[src/rtl/dm_access_ctrl_if.sv]
// Request/response bundle between the execute stage (master) and the
// data-memory access controller (slave).
interface dm_access_ctrl_if;
    logic        req_valid;
    logic        req_ready;
    logic        req_we;
    logic [15:0] req_addr;
    logic [1:0]  req_size;
    logic        req_signed;
    logic [63:0] req_wdata;
    logic        resp_valid;
    logic        resp_ready;
    logic [63:0] resp_rdata;
    logic        resp_err;

    modport master (
        output req_valid, req_we, req_addr, req_size, req_signed, req_wdata, resp_ready,
        input  req_ready, resp_valid, resp_rdata, resp_err
    );

    modport slave (
        input  req_valid, req_we, req_addr, req_size, req_signed, req_wdata, resp_ready,
        output req_ready, resp_valid, resp_rdata, resp_err
    );
endinterface

[src/rtl/dm_access_ctrl.sv]
// Data-memory access controller: turns byte/half/word/dword load/store
// requests into whole-doubleword DM transactions. Sub-doubleword stores run
// as read-modify-write; loads are lane-extracted and sign/zero extended.
// Optional feature macro: DM_MISALIGN_TRAP_EN (misaligned accesses error out
// instead of having their low offset bits forced to zero).
module dm_access_ctrl #(
    parameter int ADDR_W = 16,
    parameter int DATA_W = 64
) (
    input  logic              clk,
    input  logic              rst_n,
    dm_access_ctrl_if.slave   bus,
    output logic [11:0]       dm_direccion,
    output logic [DATA_W-1:0] dm_dataWrite,
    output logic              dm_enableWr,
    output logic              dm_bitAddress,
    input  logic [DATA_W-1:0] dm_dataRead
);

    typedef enum logic [2:0] {IDLE, LOAD, RD_OLD, WRITE, RESP} state_t;

    state_t             state_q, state_d;
    logic [2:0]         off_q, off_d;
    logic [1:0]         size_q, size_d;
    logic               signed_q, signed_d;
    logic [DATA_W-1:0]  wdata_q, wdata_d;
    logic               req_ready_q, req_ready_d;
    logic               resp_valid_q, resp_valid_d;
    logic [DATA_W-1:0]  resp_rdata_q, resp_rdata_d;
    logic               resp_err_q, resp_err_d;
    logic [11:0]        dm_direccion_q, dm_direccion_d;
    logic [DATA_W-1:0]  dm_dataWrite_q, dm_dataWrite_d;
    logic               dm_bitAddress_q, dm_bitAddress_d;
    logic               err_s;
    logic [2:0]         req_off_s;

    // Byte-lane enables for an access of 1<<size bytes starting at byte off.
    function automatic logic [7:0] lane_mask(input logic [1:0] size, input logic [2:0] off);
        logic [7:0] base;
        case (size)
            2'd0:    base = 8'h01;
            2'd1:    base = 8'h03;
            2'd2:    base = 8'h0F;
            default: base = 8'hFF;
        endcase
        return base << off;
    endfunction

    // Widen a per-byte enable into a per-bit mask.
    function automatic logic [63:0] expand_mask(input logic [7:0] m);
        logic [63:0] r;
        r = 64'h0;
        for (int k = 0; k < 8; k++) begin
            r[8*k +: 8] = {8{m[k]}};
        end
        return r;
    endfunction

    // Offset rounded down to the natural alignment of the access size.
    function automatic logic [2:0] align_off(input logic [1:0] size, input logic [2:0] off);
        case (size)
            2'd0:    return off;
            2'd1:    return {off[2:1], 1'b0};
            2'd2:    return {off[2], 2'b00};
            default: return 3'b000;
        endcase
    endfunction

    // Keep the low 1<<size bytes of a right-aligned value, then extend.
    function automatic logic [63:0] extend(input logic [63:0] raw, input logic [1:0] size,
                                           input logic sgn);
        case (size)
            2'd0:    return sgn ? {{56{raw[7]}},  raw[7:0]}  : {56'h0, raw[7:0]};
            2'd1:    return sgn ? {{48{raw[15]}}, raw[15:0]} : {48'h0, raw[15:0]};
            2'd2:    return sgn ? {{32{raw[31]}}, raw[31:0]} : {32'h0, raw[31:0]};
            default: return raw;
        endcase
    endfunction

    // Request decode: region check plus the build-selected alignment policy.
    always_comb begin
`ifdef DM_MISALIGN_TRAP_EN
        req_off_s = bus.req_addr[2:0];
        err_s     = !bus.req_addr[ADDR_W-1] ||
                    (align_off(bus.req_size, bus.req_addr[2:0]) != bus.req_addr[2:0]);
`else
        req_off_s = align_off(bus.req_size, bus.req_addr[2:0]);
        err_s     = !bus.req_addr[ADDR_W-1];
`endif
    end

    // Next-state and next-output logic of the access FSM.
    always_comb begin
        state_d         = state_q;
        off_d           = off_q;
        size_d          = size_q;
        signed_d        = signed_q;
        wdata_d         = wdata_q;
        resp_rdata_d    = resp_rdata_q;
        resp_err_d      = resp_err_q;
        dm_direccion_d  = dm_direccion_q;
        dm_dataWrite_d  = dm_dataWrite_q;
        case (state_q)
            IDLE: begin
                if (bus.req_valid && req_ready_q) begin
                    off_d        = req_off_s;
                    size_d       = bus.req_size;
                    signed_d     = bus.req_signed;
                    wdata_d      = bus.req_wdata;
                    resp_rdata_d = 64'h0;
                    resp_err_d   = err_s;
                    if (err_s) begin
                        state_d = RESP;
                    end else begin
                        dm_direccion_d = bus.req_addr[14:3];
                        if (!bus.req_we) begin
                            state_d = LOAD;
                        end else if (bus.req_size == 2'd3) begin
                            dm_dataWrite_d = bus.req_wdata;
                            state_d        = WRITE;
                        end else begin
                            state_d = RD_OLD;
                        end
                    end
                end else begin
                    state_d = IDLE;
                end
            end
            LOAD: begin
                resp_rdata_d = extend(dm_dataRead >> {off_q, 3'b000}, size_q, signed_q);
                state_d      = RESP;
            end
            RD_OLD: begin
                // Old word keeps every lane except the ones being stored.
                dm_dataWrite_d = (dm_dataRead & ~expand_mask(lane_mask(size_q, off_q))) |
                                 ((wdata_q << {off_q, 3'b000}) &
                                  expand_mask(lane_mask(size_q, off_q)));
                state_d        = WRITE;
            end
            WRITE: begin
                state_d = RESP;
            end
            RESP: begin
                if (bus.resp_ready) begin
                    state_d = IDLE;
                end else begin
                    state_d = RESP;
                end
            end
            default: begin
                state_d = IDLE;
            end
        endcase
        req_ready_d     = (state_d == IDLE);
        resp_valid_d    = (state_d == RESP);
        dm_bitAddress_d = (state_d == LOAD) || (state_d == RD_OLD) || (state_d == WRITE);
    end

    // State and output registers with synchronous active-low reset.
    always_ff @(posedge clk) begin
        if (!rst_n) begin
            state_q         <= IDLE;
            off_q           <= 3'b000;
            size_q          <= 2'b00;
            signed_q        <= 1'b0;
            wdata_q         <= 64'h0;
            req_ready_q     <= 1'b1;
            resp_valid_q    <= 1'b0;
            resp_rdata_q    <= 64'h0;
            resp_err_q      <= 1'b0;
            dm_direccion_q  <= 12'h000;
            dm_dataWrite_q  <= 64'h0;
            dm_bitAddress_q <= 1'b0;
        end else begin
            state_q         <= state_d;
            off_q           <= off_d;
            size_q          <= size_d;
            signed_q        <= signed_d;
            wdata_q         <= wdata_d;
            req_ready_q     <= req_ready_d;
            resp_valid_q    <= resp_valid_d;
            resp_rdata_q    <= resp_rdata_d;
            resp_err_q      <= resp_err_d;
            dm_direccion_q  <= dm_direccion_d;
            dm_dataWrite_q  <= dm_dataWrite_d;
            dm_bitAddress_q <= dm_bitAddress_d;
        end
    end

    assign bus.req_ready  = req_ready_q;
    assign bus.resp_valid = resp_valid_q;
    assign bus.resp_rdata = resp_rdata_q;
    assign bus.resp_err   = resp_err_q;
    assign dm_direccion   = dm_direccion_q;
    assign dm_dataWrite   = dm_dataWrite_q;
    assign dm_bitAddress  = dm_bitAddress_q;
    // Write strobe is killed immediately by reset so a reset edge never commits a write.
    assign dm_enableWr    = (state_q == WRITE) && rst_n;

endmodule
[src/flat_wrapper.sv]
// flat-port wrapper written by rule: the top's interface ports become plain ports
module dm_access_ctrl_flat 
#(
    parameter int ADDR_W = 16,
    parameter int DATA_W = 64
)
  (clk, rst_n, dm_direccion, dm_dataWrite, dm_enableWr, dm_bitAddress, dm_dataRead, bus_req_valid, bus_req_we, bus_req_addr, bus_req_size, bus_req_signed, bus_req_wdata, bus_resp_ready, bus_req_ready, bus_resp_valid, bus_resp_rdata, bus_resp_err);
  dm_access_ctrl_if bus_i ();
  input  logic clk;
  input  logic rst_n;
  output logic [11:0] dm_direccion;
  output logic [DATA_W-1:0] dm_dataWrite;
  output logic dm_enableWr;
  output logic dm_bitAddress;
  input  logic [DATA_W-1:0] dm_dataRead;
  input wire logic [$bits(bus_i.req_valid)-1:0] bus_req_valid;
  input wire logic [$bits(bus_i.req_we)-1:0] bus_req_we;
  input wire logic [$bits(bus_i.req_addr)-1:0] bus_req_addr;
  input wire logic [$bits(bus_i.req_size)-1:0] bus_req_size;
  input wire logic [$bits(bus_i.req_signed)-1:0] bus_req_signed;
  input wire logic [$bits(bus_i.req_wdata)-1:0] bus_req_wdata;
  input wire logic [$bits(bus_i.resp_ready)-1:0] bus_resp_ready;
  output wire logic [$bits(bus_i.req_ready)-1:0] bus_req_ready;
  output wire logic [$bits(bus_i.resp_valid)-1:0] bus_resp_valid;
  output wire logic [$bits(bus_i.resp_rdata)-1:0] bus_resp_rdata;
  output wire logic [$bits(bus_i.resp_err)-1:0] bus_resp_err;
  assign bus_i.req_valid = bus_req_valid;
  assign bus_i.req_we = bus_req_we;
  assign bus_i.req_addr = bus_req_addr;
  assign bus_i.req_size = bus_req_size;
  assign bus_i.req_signed = bus_req_signed;
  assign bus_i.req_wdata = bus_req_wdata;
  assign bus_i.resp_ready = bus_resp_ready;
  assign bus_req_ready = bus_i.req_ready;
  assign bus_resp_valid = bus_i.resp_valid;
  assign bus_resp_rdata = bus_i.resp_rdata;
  assign bus_resp_err = bus_i.resp_err;
  dm_access_ctrl #(.ADDR_W(ADDR_W), .DATA_W(DATA_W)) u_core (.clk(clk), .rst_n(rst_n), .bus(bus_i), .dm_direccion(dm_direccion), .dm_dataWrite(dm_dataWrite), .dm_enableWr(dm_enableWr), .dm_bitAddress(dm_bitAddress), .dm_dataRead(dm_dataRead));
endmodule
[config.mk]
export PLATFORM = asap7
export DESIGN_NAME = dm_access_ctrl_flat
export DESIGN_NICKNAME = d
export VERILOG_FILES = /design/src/rtl/dm_access_ctrl_if.sv /design/src/rtl/dm_access_ctrl.sv /design/src/flat_wrapper.sv
export SDC_FILE = /design/constraint.sdc
export NUM_CORES = 1
export LEC_CHECK = 0
export BUFFER_PORTS_ARGS = -buffer_cell BUFx2_ASAP7_75t_R
export CORE_ASPECT_RATIO = 1.4
export CORE_MARGIN = 2
export CORE_UTILIZATION = 40
export CORNER = TC
export DETAILED_ROUTE_END_ITERATION = 10
export HOLD_SLACK_MARGIN = 5.0
export MAX_ROUTING_LAYER = M5
export PLACE_DENSITY_LB_ADDON = 0.3
export SYNTH_ARGS = -nofsm -noshare
export SYNTH_HDL_FRONTEND = slang
export SYNTH_SLANG_ARGS = --single-unit
[constraint.sdc]
# times in ps, capacitances in fF
create_clock -name clk -period 480 [get_ports clk]
set_input_delay 72 -clock clk [delete_from_list [all_inputs] [get_ports clk]]
set_output_delay 72 -clock clk [all_outputs]
set_load 1 [all_outputs]
==> results of run 1 <==
==> layout make-up <==
| cell class | instances | area (um2) | share of cell area, % |
|---|---|---|---|
| tap | 198 | 5.77 | 2.50 |
| timing repair buffer | 322 | 24.7 | 10.7 |
| clock buffer | 19 | 5.66 | 2.45 |
| clock inverter | 4 | 0.598 | 0.258 |
| multi-input combinational | 1185 | 121 | 52.5 |
| inverter | 232 | 10.2 | 4.41 |
| sequential | 216 | 63.0 | 27.3 |
==> cell families after synthesis <==
logic type / count (synthesis)
AOI/OAI and AO/OA: 774
buffers and inverters: 399
and+or+nand+nor: 411
DFF: 216
==> sequential cells by signal, indices dropped and copies added, names as in the netlist <==
name                   flops
u_core.bus.resp_rdata     64
u_core.bus.req_ready       1
u_core.bus.resp_err        1
u_core.off_q               3
u_core.dm_direccion       12
u_core.wdata_q            64
u_core.dm_dataWrite       64
u_core.state_q             3
u_core.signed_q            1
u_core.size_q              2
u_core.dm_bitAddress       1
==> final timing paths <==
kind / startpoint / endpoint / slack (ps)
worst min register to register: u_core.bus.resp_rdata[15] / u_core.bus.resp_rdata[15] / 66
worst min-delay path: bus_req_wdata[42] / u_core.wdata_q[42] / 18
worst max-delay path: u_core.off_q[0] / u_core.dm_dataWrite[11] / 50
worst max register to register: u_core.off_q[0] / u_core.dm_dataWrite[11] / 50
==> critical path, delay by kind of cell, from the launching register on <==
kind / cells / cell delay (ps)
AO/OA/AOI/OAI: 3 / 83
buffers and inverters: 1 / 47
AND/OR/NAND/NOR: 3 / 146
flip-flops: 1 / 104
==> power by group through the flow <==
stage | sequential, W | clock (W) | combinational, W
floorplan | 0.000636 | 0 | 0.000399
global placement | 0.000644 | 0 | 0.000487
detailed placement | 0.000644 | 0 | 0.000489
CTS | 0.000626 | 0.000468 | 0.000492
global route | 0.000626 | 0.000483 | 0.000514
finish | 0.000625 | 0.000466 | 0.000497
==> cells in the mapped netlist, types with 8 or more instances <==
library cell	number
BUFx3	16
NOR2x1	55
OR2x2	73
OAI22x1	9
AO222x2	11
BUFx2	141
INVx1	230
OR3x1	35
OAI21x1	8
OA21x2	139
AND2x2	98
AO22x1	35
AND3x1	19
OA211x2	255
AO221x1	26
AO211x2	11
AO32x1	22
NAND2x1	117
AO21x1	244
DFFHQNx1	216
AOI21x1	12
==> through the flow <==
step	power [W]	setup slack (ps)	hold WS (ps)	utilization, %	std cells
CTS	0.00159	70.7	15.5	45.1	2176
finish	0.00159	50.2	17.7	45.1	2176
detailed placement	0.00113	69.8	66.9	43.9	2153
global placement	0.00113	73.5	66.4	43.9	2153
floorplan	0.00103	174	65.9	-	1800
global route	0.00162	49.5	14.8	45.1	2176
==> layer usage <==
metal | share of wire [%] | global-route usage, % | vias to the layer above
M7 | 0 | - | -
M6 | 0 | - | 0
M5 | 8.9 | 6.34 | 0
M4 | 11 | 3.10 | 286
M3 | 47 | 23.2 | 1454
M2 | 33 | 23.8 | 10010
M1 | - | - | 6644
==> summary.md, run 1 <==
| Metric | Value |
|---|---|
| Warnings from Yosys | `1` |
| M3 WL | `3.47 mm` |
| Simple-gate share of the synthesized area | `between 10% and 20%` |
| Switching share of power | `31.3%` |
| Slowest stage delay, CP | `roughly 100 ps` |
| Critical Path Start Type | `flip-flop` |
| Cells on worst reg2reg path | `7` |
| Fmax | `~2300 MHz` |
| Post-synth net total | `1952` |
| H-Tree Depth | `1` |
| Worst EP arrival | `between 500 and 600 ps` |
| Final net count | `2123` |
| Core footprint | `512 um2` |
| Routability cong. | `0.703` |
| Post-DR vias/cell | `8.45` |
| Kind of critical path | `flip-flop to flip-flop` |
| Most used cell, CP | `NOR2x1` |
| WHS Path Cells | `2` |
| Area after DPL | `roughly 230 um2` |
| Post_cts resized | `0` |
| Die Area | `720 um2` |
| Clock-pin slew on the worst setup and hold paths | `20 ps` |
| Design Area, Final | `231 um2` |
| Share of layout cells above drive strength 1 | `47.5%` |
| P_sw | `0.000497 W` |
| Worst-path fanout max | `just over 90` |
| Mapped Avg Cell Area | `roughly 0.12 um2` |
| M4 routed WL | `782 um` |
| Slew HR | `30.5%` |
| Worst min-delay path class | `input pin to flip-flop` |
| Commonest non-fill, non-tap cell in the layout | `BUFx2` |
| Clock network fraction of total power | `29.3%` |
| Top post-synthesis cells by area | `DFFHQNx1 30%, OA211x2 14%, AO21x1 10%, OA21x2 6.8%, BUFx2 5.0%` |
| Ys async rst share | `0%` |
| Post-synth cell types | `34` |
| Total gr overflow | `0` |
| Setup TNS | `0 ps` |
| WP data required | `roughly 560 ps` |
| # fillers | `2790` |
| Fin crit share | `89.5%` |
| Detailed Place HPWL | `5.66 mm` |
| Die Wd | `23.3 um` |
| Compound-Gate Fraction of Synth Area | `between 40% and 50%` |
| Clk root buf | `BUFx8` |
| Status | `finished, final reports clean` |
| Max IR drop VDD | `3340 uV` |
| Top_reg_cell synth | `DFFHQNx1` |
| Post-route ant nets | `0` |
| Int Power | `0.00109 W` |
| Post-synthesis adder-cell area fraction | `0%` |
| Synth Instances | `1800` |
| Area grow syn2layout | `11.4%` |
| Largest family of logic cells by synthesized area | `compound AO/OA/AOI/OAI gates` |
| CP max stage cell | `DFFHQNx3` |
| Cts bufs inserted | `14` |
| Insertion delay to the later sink of the worst-skew pair | `between 80 and 90 ps` |
| Port bufs | `296` |
| Sequential element share of the synthesized area | `30.3%` |
| Combinational cell fraction of total power | `31.3%` |
| Chip Height | `31.0 um` |
| Max-Cap Viols | `0` |
| Flop pwr share | `39.4%` |
| Leakage | `roughly 220 nW` |
| XOR/XNOR share of the synthesized area | `0%` |
| CTS sink count | `216` |
| Cell row count | `99` |
| Largest net degree at the start of global routing | `93` |
| Final Hold Viols | `0` |
| CTS Buffer Depth | `3` |
| CTS tree | `done` |
| Unrepaired setup endpoints after global routing | `false` |
| Skew final | `8.59 ps` |
| Final setup viols | `0` |
| Synthesized flop and latch total | `216` |
| # IOs | `297` |
| Slew of the pin with the lowest slew margin | `222 ps` |
| Final wirelength | `7.33 mm` |
| DRC Markers | `0` |
| Cell Area, Synth | `208 um2` |
| Hold_buf cts | `0` |
| Vias | `18394` |
| Crit end category | `flip-flop` |
| Drt pass-1 iters | `4` |
| Most frequent cells in the layout | `295 x BUFx2, 255 x OA211x2, 244 x AO21x1` |
| Slew Viols, Final | `0` |
| Drt wl/cell | `approximately 3.4 um` |
| M2 wire length | `2.42 mm` |
| Yosys top cell area share | `a little under a third` |
| Post-CTS setup buffers | `0` |
| Diodes inserted | `0` |
| Pwr/cell area | `6870 nW/um2` |
| Total global-route track usage | `15.0%` |
| DRT iter0 DRCs | `505` |
| Synth area leader | `DFFHQNx1` |
| CP Cell Sequence | `BUFx6f -> AND3x1 -> NOR2x1 -> NOR2x1 -> AO21x1 -> OA211x2 -> OA21x2` |
| Initial core utilization | `40.5%` |
| Post-layout minimum cycle time | `around 430 ps` |
| Vias in the first global route | `15837` |
| First-pass GRT wire length | `10.2 mm` |
No activity file was read; power rests on OpenSTA's default activity.
==> inputs of run 2 (changes only) <==
--- a/config.mk
+++ b/config.mk
@@ -5,6 +5,7 @@
 export SDC_FILE = /design/constraint.sdc
 export NUM_CORES = 1
 export LEC_CHECK = 0
+export ABC_AREA = 1
 export BUFFER_PORTS_ARGS = -buffer_cell BUFx2_ASAP7_75t_R
 export CORE_ASPECT_RATIO = 1.4
 export CORE_MARGIN = 2
==> run 2 against run 1 <==
Net effect: clock skew shrank 1.3 ps; sequential power shrank 1%; wire length shrank 1.3%; non-clock buffer count grew 11; combinational power grew 2%; final area grew 3.5%; total power shrank 2.4%; sequential share of layout area shrank 0.93 points; via count shrank 3.8%; utilization grew 0.34 points; worst hold slack lost 6.9 ps; critical path type unchanged.
==> summary.md, run 2 <==
| Metric | Value |
|---|---|
| Status | `finished, final reports clean (unchanged)` |
| Worst EP arrival | `509 ps (was 508 ps)` |
| Top post-synthesis cells by area | `DFFHQNx1 29%, AOI21x1 12%, AO21x1 9.0%, OA21x2 8.4%, NAND2x1 7.9% (was DFFHQNx1 30%, OA211x2 14%, AO21x1 10%, OA21x2 6.8%, BUFx2 5.0%)` |
| Max-Cap Viols | `0 (unchanged)` |
| Yosys top cell area share | `29.4% (was 30.3%)` |
| Total global-route track usage | `14.6% (was 15.0%)` |
| Chip Height | `31.4 um (was 31.0 um)` |
| Slew Viols, Final | `0 (unchanged)` |
| Post-CTS setup buffers | `0 (unchanged)` |
| Place WS | `101 ps (was 69.8 ps)` |
| Cell Area, Synth | `214 um2 (was 208 um2)` |
| Clock network fraction of total power | `27.3% (was 29.3%)` |
| Final net count | `2235 (was 2123)` |
| Worst-path fanout max | `106 (was 92)` |
| Crit end category | `flip-flop (unchanged)` |
| Post-synth net total | `2037 (was 1952)` |
| Detailed Place HPWL | `5.78 mm (was 5.66 mm)` |
| Largest net degree at the start of global routing | `107 (was 93)` |
| Post_cts resized | `0 (unchanged)` |
| Area grow syn2layout | `11.8% (was 11.4%)` |
| Warnings from Yosys | `1 (unchanged)` |
| Diodes inserted | `0 (unchanged)` |
| Kind of critical path | `flip-flop to flip-flop (unchanged)` |
| # IOs | `297 (unchanged)` |
| Clock-pin slew on the worst setup and hold paths | `19 ps (was 20 ps)` |
| Drt pass-1 iters | `4 (unchanged)` |
| Final setup viols | `0 (unchanged)` |
| P_sw | `0.000545 W (was 0.000497 W)` |
| Post-synth cell types | `33 (was 34)` |
| Commonest non-fill, non-tap cell in the layout | `BUFx2 (unchanged)` |
| Ys async rst share | `0% (unchanged)` |
| CTS Buffer Depth | `3 (unchanged)` |
| Top_reg_cell synth | `DFFHQNx1 (unchanged)` |
| Fin crit share | `90.3% (was 89.5%)` |
| Final wirelength | `7.23 mm (was 7.33 mm)` |
| Top cell types by occurrence after synthesis | `258 x INVx1, 220 x AO21x1, 218 x AOI21x1, 216 x DFFHQNx1, 193 x NAND2x1 (was 255 x OA211x2, 244 x AO21x1, 230 x INVx1, 216 x DFFHQNx1, 141 x BUFx2)` |
| Hold_buf cts | `0 (unchanged)` |
| Post-DR vias/cell | `7.73 (was 8.45)` |
| Vias | `17698 (was 18394)` |
| Post-route ant nets | `0 (unchanged)` |
| Final setup margin | `46.8 ps (was 50.2 ps)` |
| Skew final | `7.28 ps (was 8.59 ps)` |
| Core footprint | `526 um2 (was 512 um2)` |
| Flop pwr share | `39.8% (was 39.4%)` |
| Int Power | `0.00101 W (was 0.00109 W)` |
| # fillers | `2972 (was 2790)` |
| Share of layout cells above drive strength 1 | `32.0% (was 47.5%)` |
| Sequential element share of the synthesized area | `29.4% (was 30.3%)` |
| Reg area | `63.0 um2 (about the same)` |
| Die Area | `739 um2 (was 720 um2)` |
| Initial core utilization | `40.7% (was 40.5%)` |
| Synthesized flop and latch total | `216 (unchanged)` |
| Most numerous cell in the Yosys netlist | `INVx1 (was OA211x2)` |
| Die Wd | `23.6 um (was 23.3 um)` |
| DRT iter0 DRCs | `306 (was 505)` |
| Number of cells after detailed placement | `2266 (was 2153)` |
| Slew HR | `14.9% (was 30.5%)` |
| Worst min-delay path class | `input pin to flip-flop (unchanged)` |
| CTS tree | `done (unchanged)` |
| Drt wl/cell | `3.16 um (was 3.37 um)` |
| DRC Markers | `0 (unchanged)` |
| Critical Path Start Type | `flip-flop (unchanged)` |
| R2r setup slk | `47 ps (was 50 ps)` |
| Cts bufs inserted | `14 (unchanged)` |
| Power consumption | `0.00155 W (was 0.00159 W)` |
| Vias in the first global route | `15893 (was 15837)` |
| Setup TNS | `0 ps (unchanged)` |
| Fmax | `2310 MHz (was 2330 MHz)` |
| Max IR drop VDD | `2520 uV (was 3340 uV)` |
| Synth area leader | `DFFHQNx1 (unchanged)` |
| Pwr/cell area | `6480 nW/um2 (was 6870 nW/um2)` |
| Port bufs | `296 (unchanged)` |
| Insertion delay to the later sink of the worst-skew pair | `86 ps (about the same)` |
| Footprint of the multi-input gates | `127 um2 (was 121 um2)` |
| Cell row count | `100 (was 99)` |
| Slew of the pin with the lowest slew margin | `272 ps (was 222 ps)` |
| WP data required | `556 ps (was 558 ps)` |
| Unrepaired setup endpoints after global routing | `false (unchanged)` |
| Post-layout minimum cycle time | `433 ps (was 430 ps)` |
| Total gr overflow | `0 (unchanged)` |
| Clk root buf | `BUFx8 (unchanged)` |
| Mapped Avg Cell Area | `0.114 um2 (was 0.115 um2)` |
| Final Hold Viols | `0 (unchanged)` |
| Most frequent cells in the layout | `299 x BUFx2, 255 x INVx1, 218 x AO21x1, 218 x AOI21x1, 214 x DFFHQNx1 (was 295 x BUFx2, 255 x OA211x2, 244 x AO21x1)` |
| Routability cong. | `0.752 (was 0.703)` |
| Switching share of power | `35.1% (was 31.3%)` |
| Non-filler instance count after layout | `2290 (was 2176)` |
| Fin Hold WS | `10.8 ps (was 17.7 ps)` |
| H-Tree Depth | `1 (unchanged)` |
| CTS sink count | `216 (unchanged)` |
| Combinational cell fraction of total power | `32.8% (was 31.3%)` |
| Synth Instances | `1885 (was 1800)` |
| First-pass GRT wire length | `10.2 mm (about the same)` |
| Leakage | `219 nW (was 224 nW)` |
==> run 2: cell count changes in the layout (fill, tap and decap cells not counted), moves of 26 or more <==
cell | before | now
AO21x1 | 244 | 218
AO22x1 | 35 | 6
AOI21x1 | 12 | 218
AOI22x1 | 0 | 38
INVx1 | 229 | 255
NAND2x1 | 117 | 193
NOR2x1 | 55 | 109
OA211x2 | 255 | 28
OA21x2 | 139 | 177
OAI21x1 | 8 | 119
OR2x2 | 73 | 1
==> run 2: final timing paths <==
kind	cells past startpoint	end	startpoint
max	10	u_core.dm_dataWrite[52]	u_core.off_q[0]
min	3	u_core.dm_dataWrite[48]	bus_req_wdata[48]
max reg2reg	10	u_core.dm_dataWrite[52]	u_core.off_q[0]
min reg2reg	2	u_core.dm_dataWrite[5]	u_core.dm_dataWrite[5]
==> run 2: kinds of logic after synthesis <==
group           share of synthesized area, %
compound gates                          42.0
buf+inv                                 11.2
flops                                   29.4
simple gates                            17.4
==> run 2: area by class of cell <==
| cell class | count | share of cell area (%) |
|---|---|---|
| clock inverters | 2 | 0.104 |
| repair buffers | 333 | 10.9 |
| inverters | 267 | 5.01 |
| well taps | 200 | 2.44 |
| clock buffers | 21 | 2.14 |
| flip-flops and latches | 216 | 26.3 |
| multi-input cells | 1251 | 53.1 |
==> run 2: critical path, stage by stage, from the launching register on <==
cell and delay (ps):
DFFHQNx3 67, BUFx6f 51, BUFx10 66, NOR2x1 39, AO21x1 34, NAND2x1 17
OAI21x1 17, OAI21x1 16, AOI21x1 12, INVx1 16, AOI21x1 11
==> run 2: through the flow <==
| step | instance area [um2] | util [%] |
|---|---|---|
| detailed placement | 234 | 44.4 |
| CTS | 239 | 45.4 |
| global placement | 234 | 44.4 |
| floorplan | 214 | - |
| finish | 239 | 45.5 |
| global route | 239 | 45.5 |
==> run 2: power by group through the flow <==
stage / combinational [W] / sequential [W] / clock (W)
after global placement: 0.000500 / 0.000635 / 0
after floorplan: 0.000407 / 0.000629 / 0
after detailed placement: 0.000502 / 0.000636 / 0
final: 0.000509 / 0.000617 / 0.000424
after global routing: 0.000526 / 0.000618 / 0.000441
after CTS: 0.000503 / 0.000618 / 0.000427
==> run 2: metal layers <==
metal	track usage (%)	vias to the layer above	wire length (um)
M1	-	6609	-
M2	22.5	9683	2400
M3	23.4	1148	3530
M4	3.61	258	764
M5	5.16	0	538
M6	-	0	0
M7	-	-	0
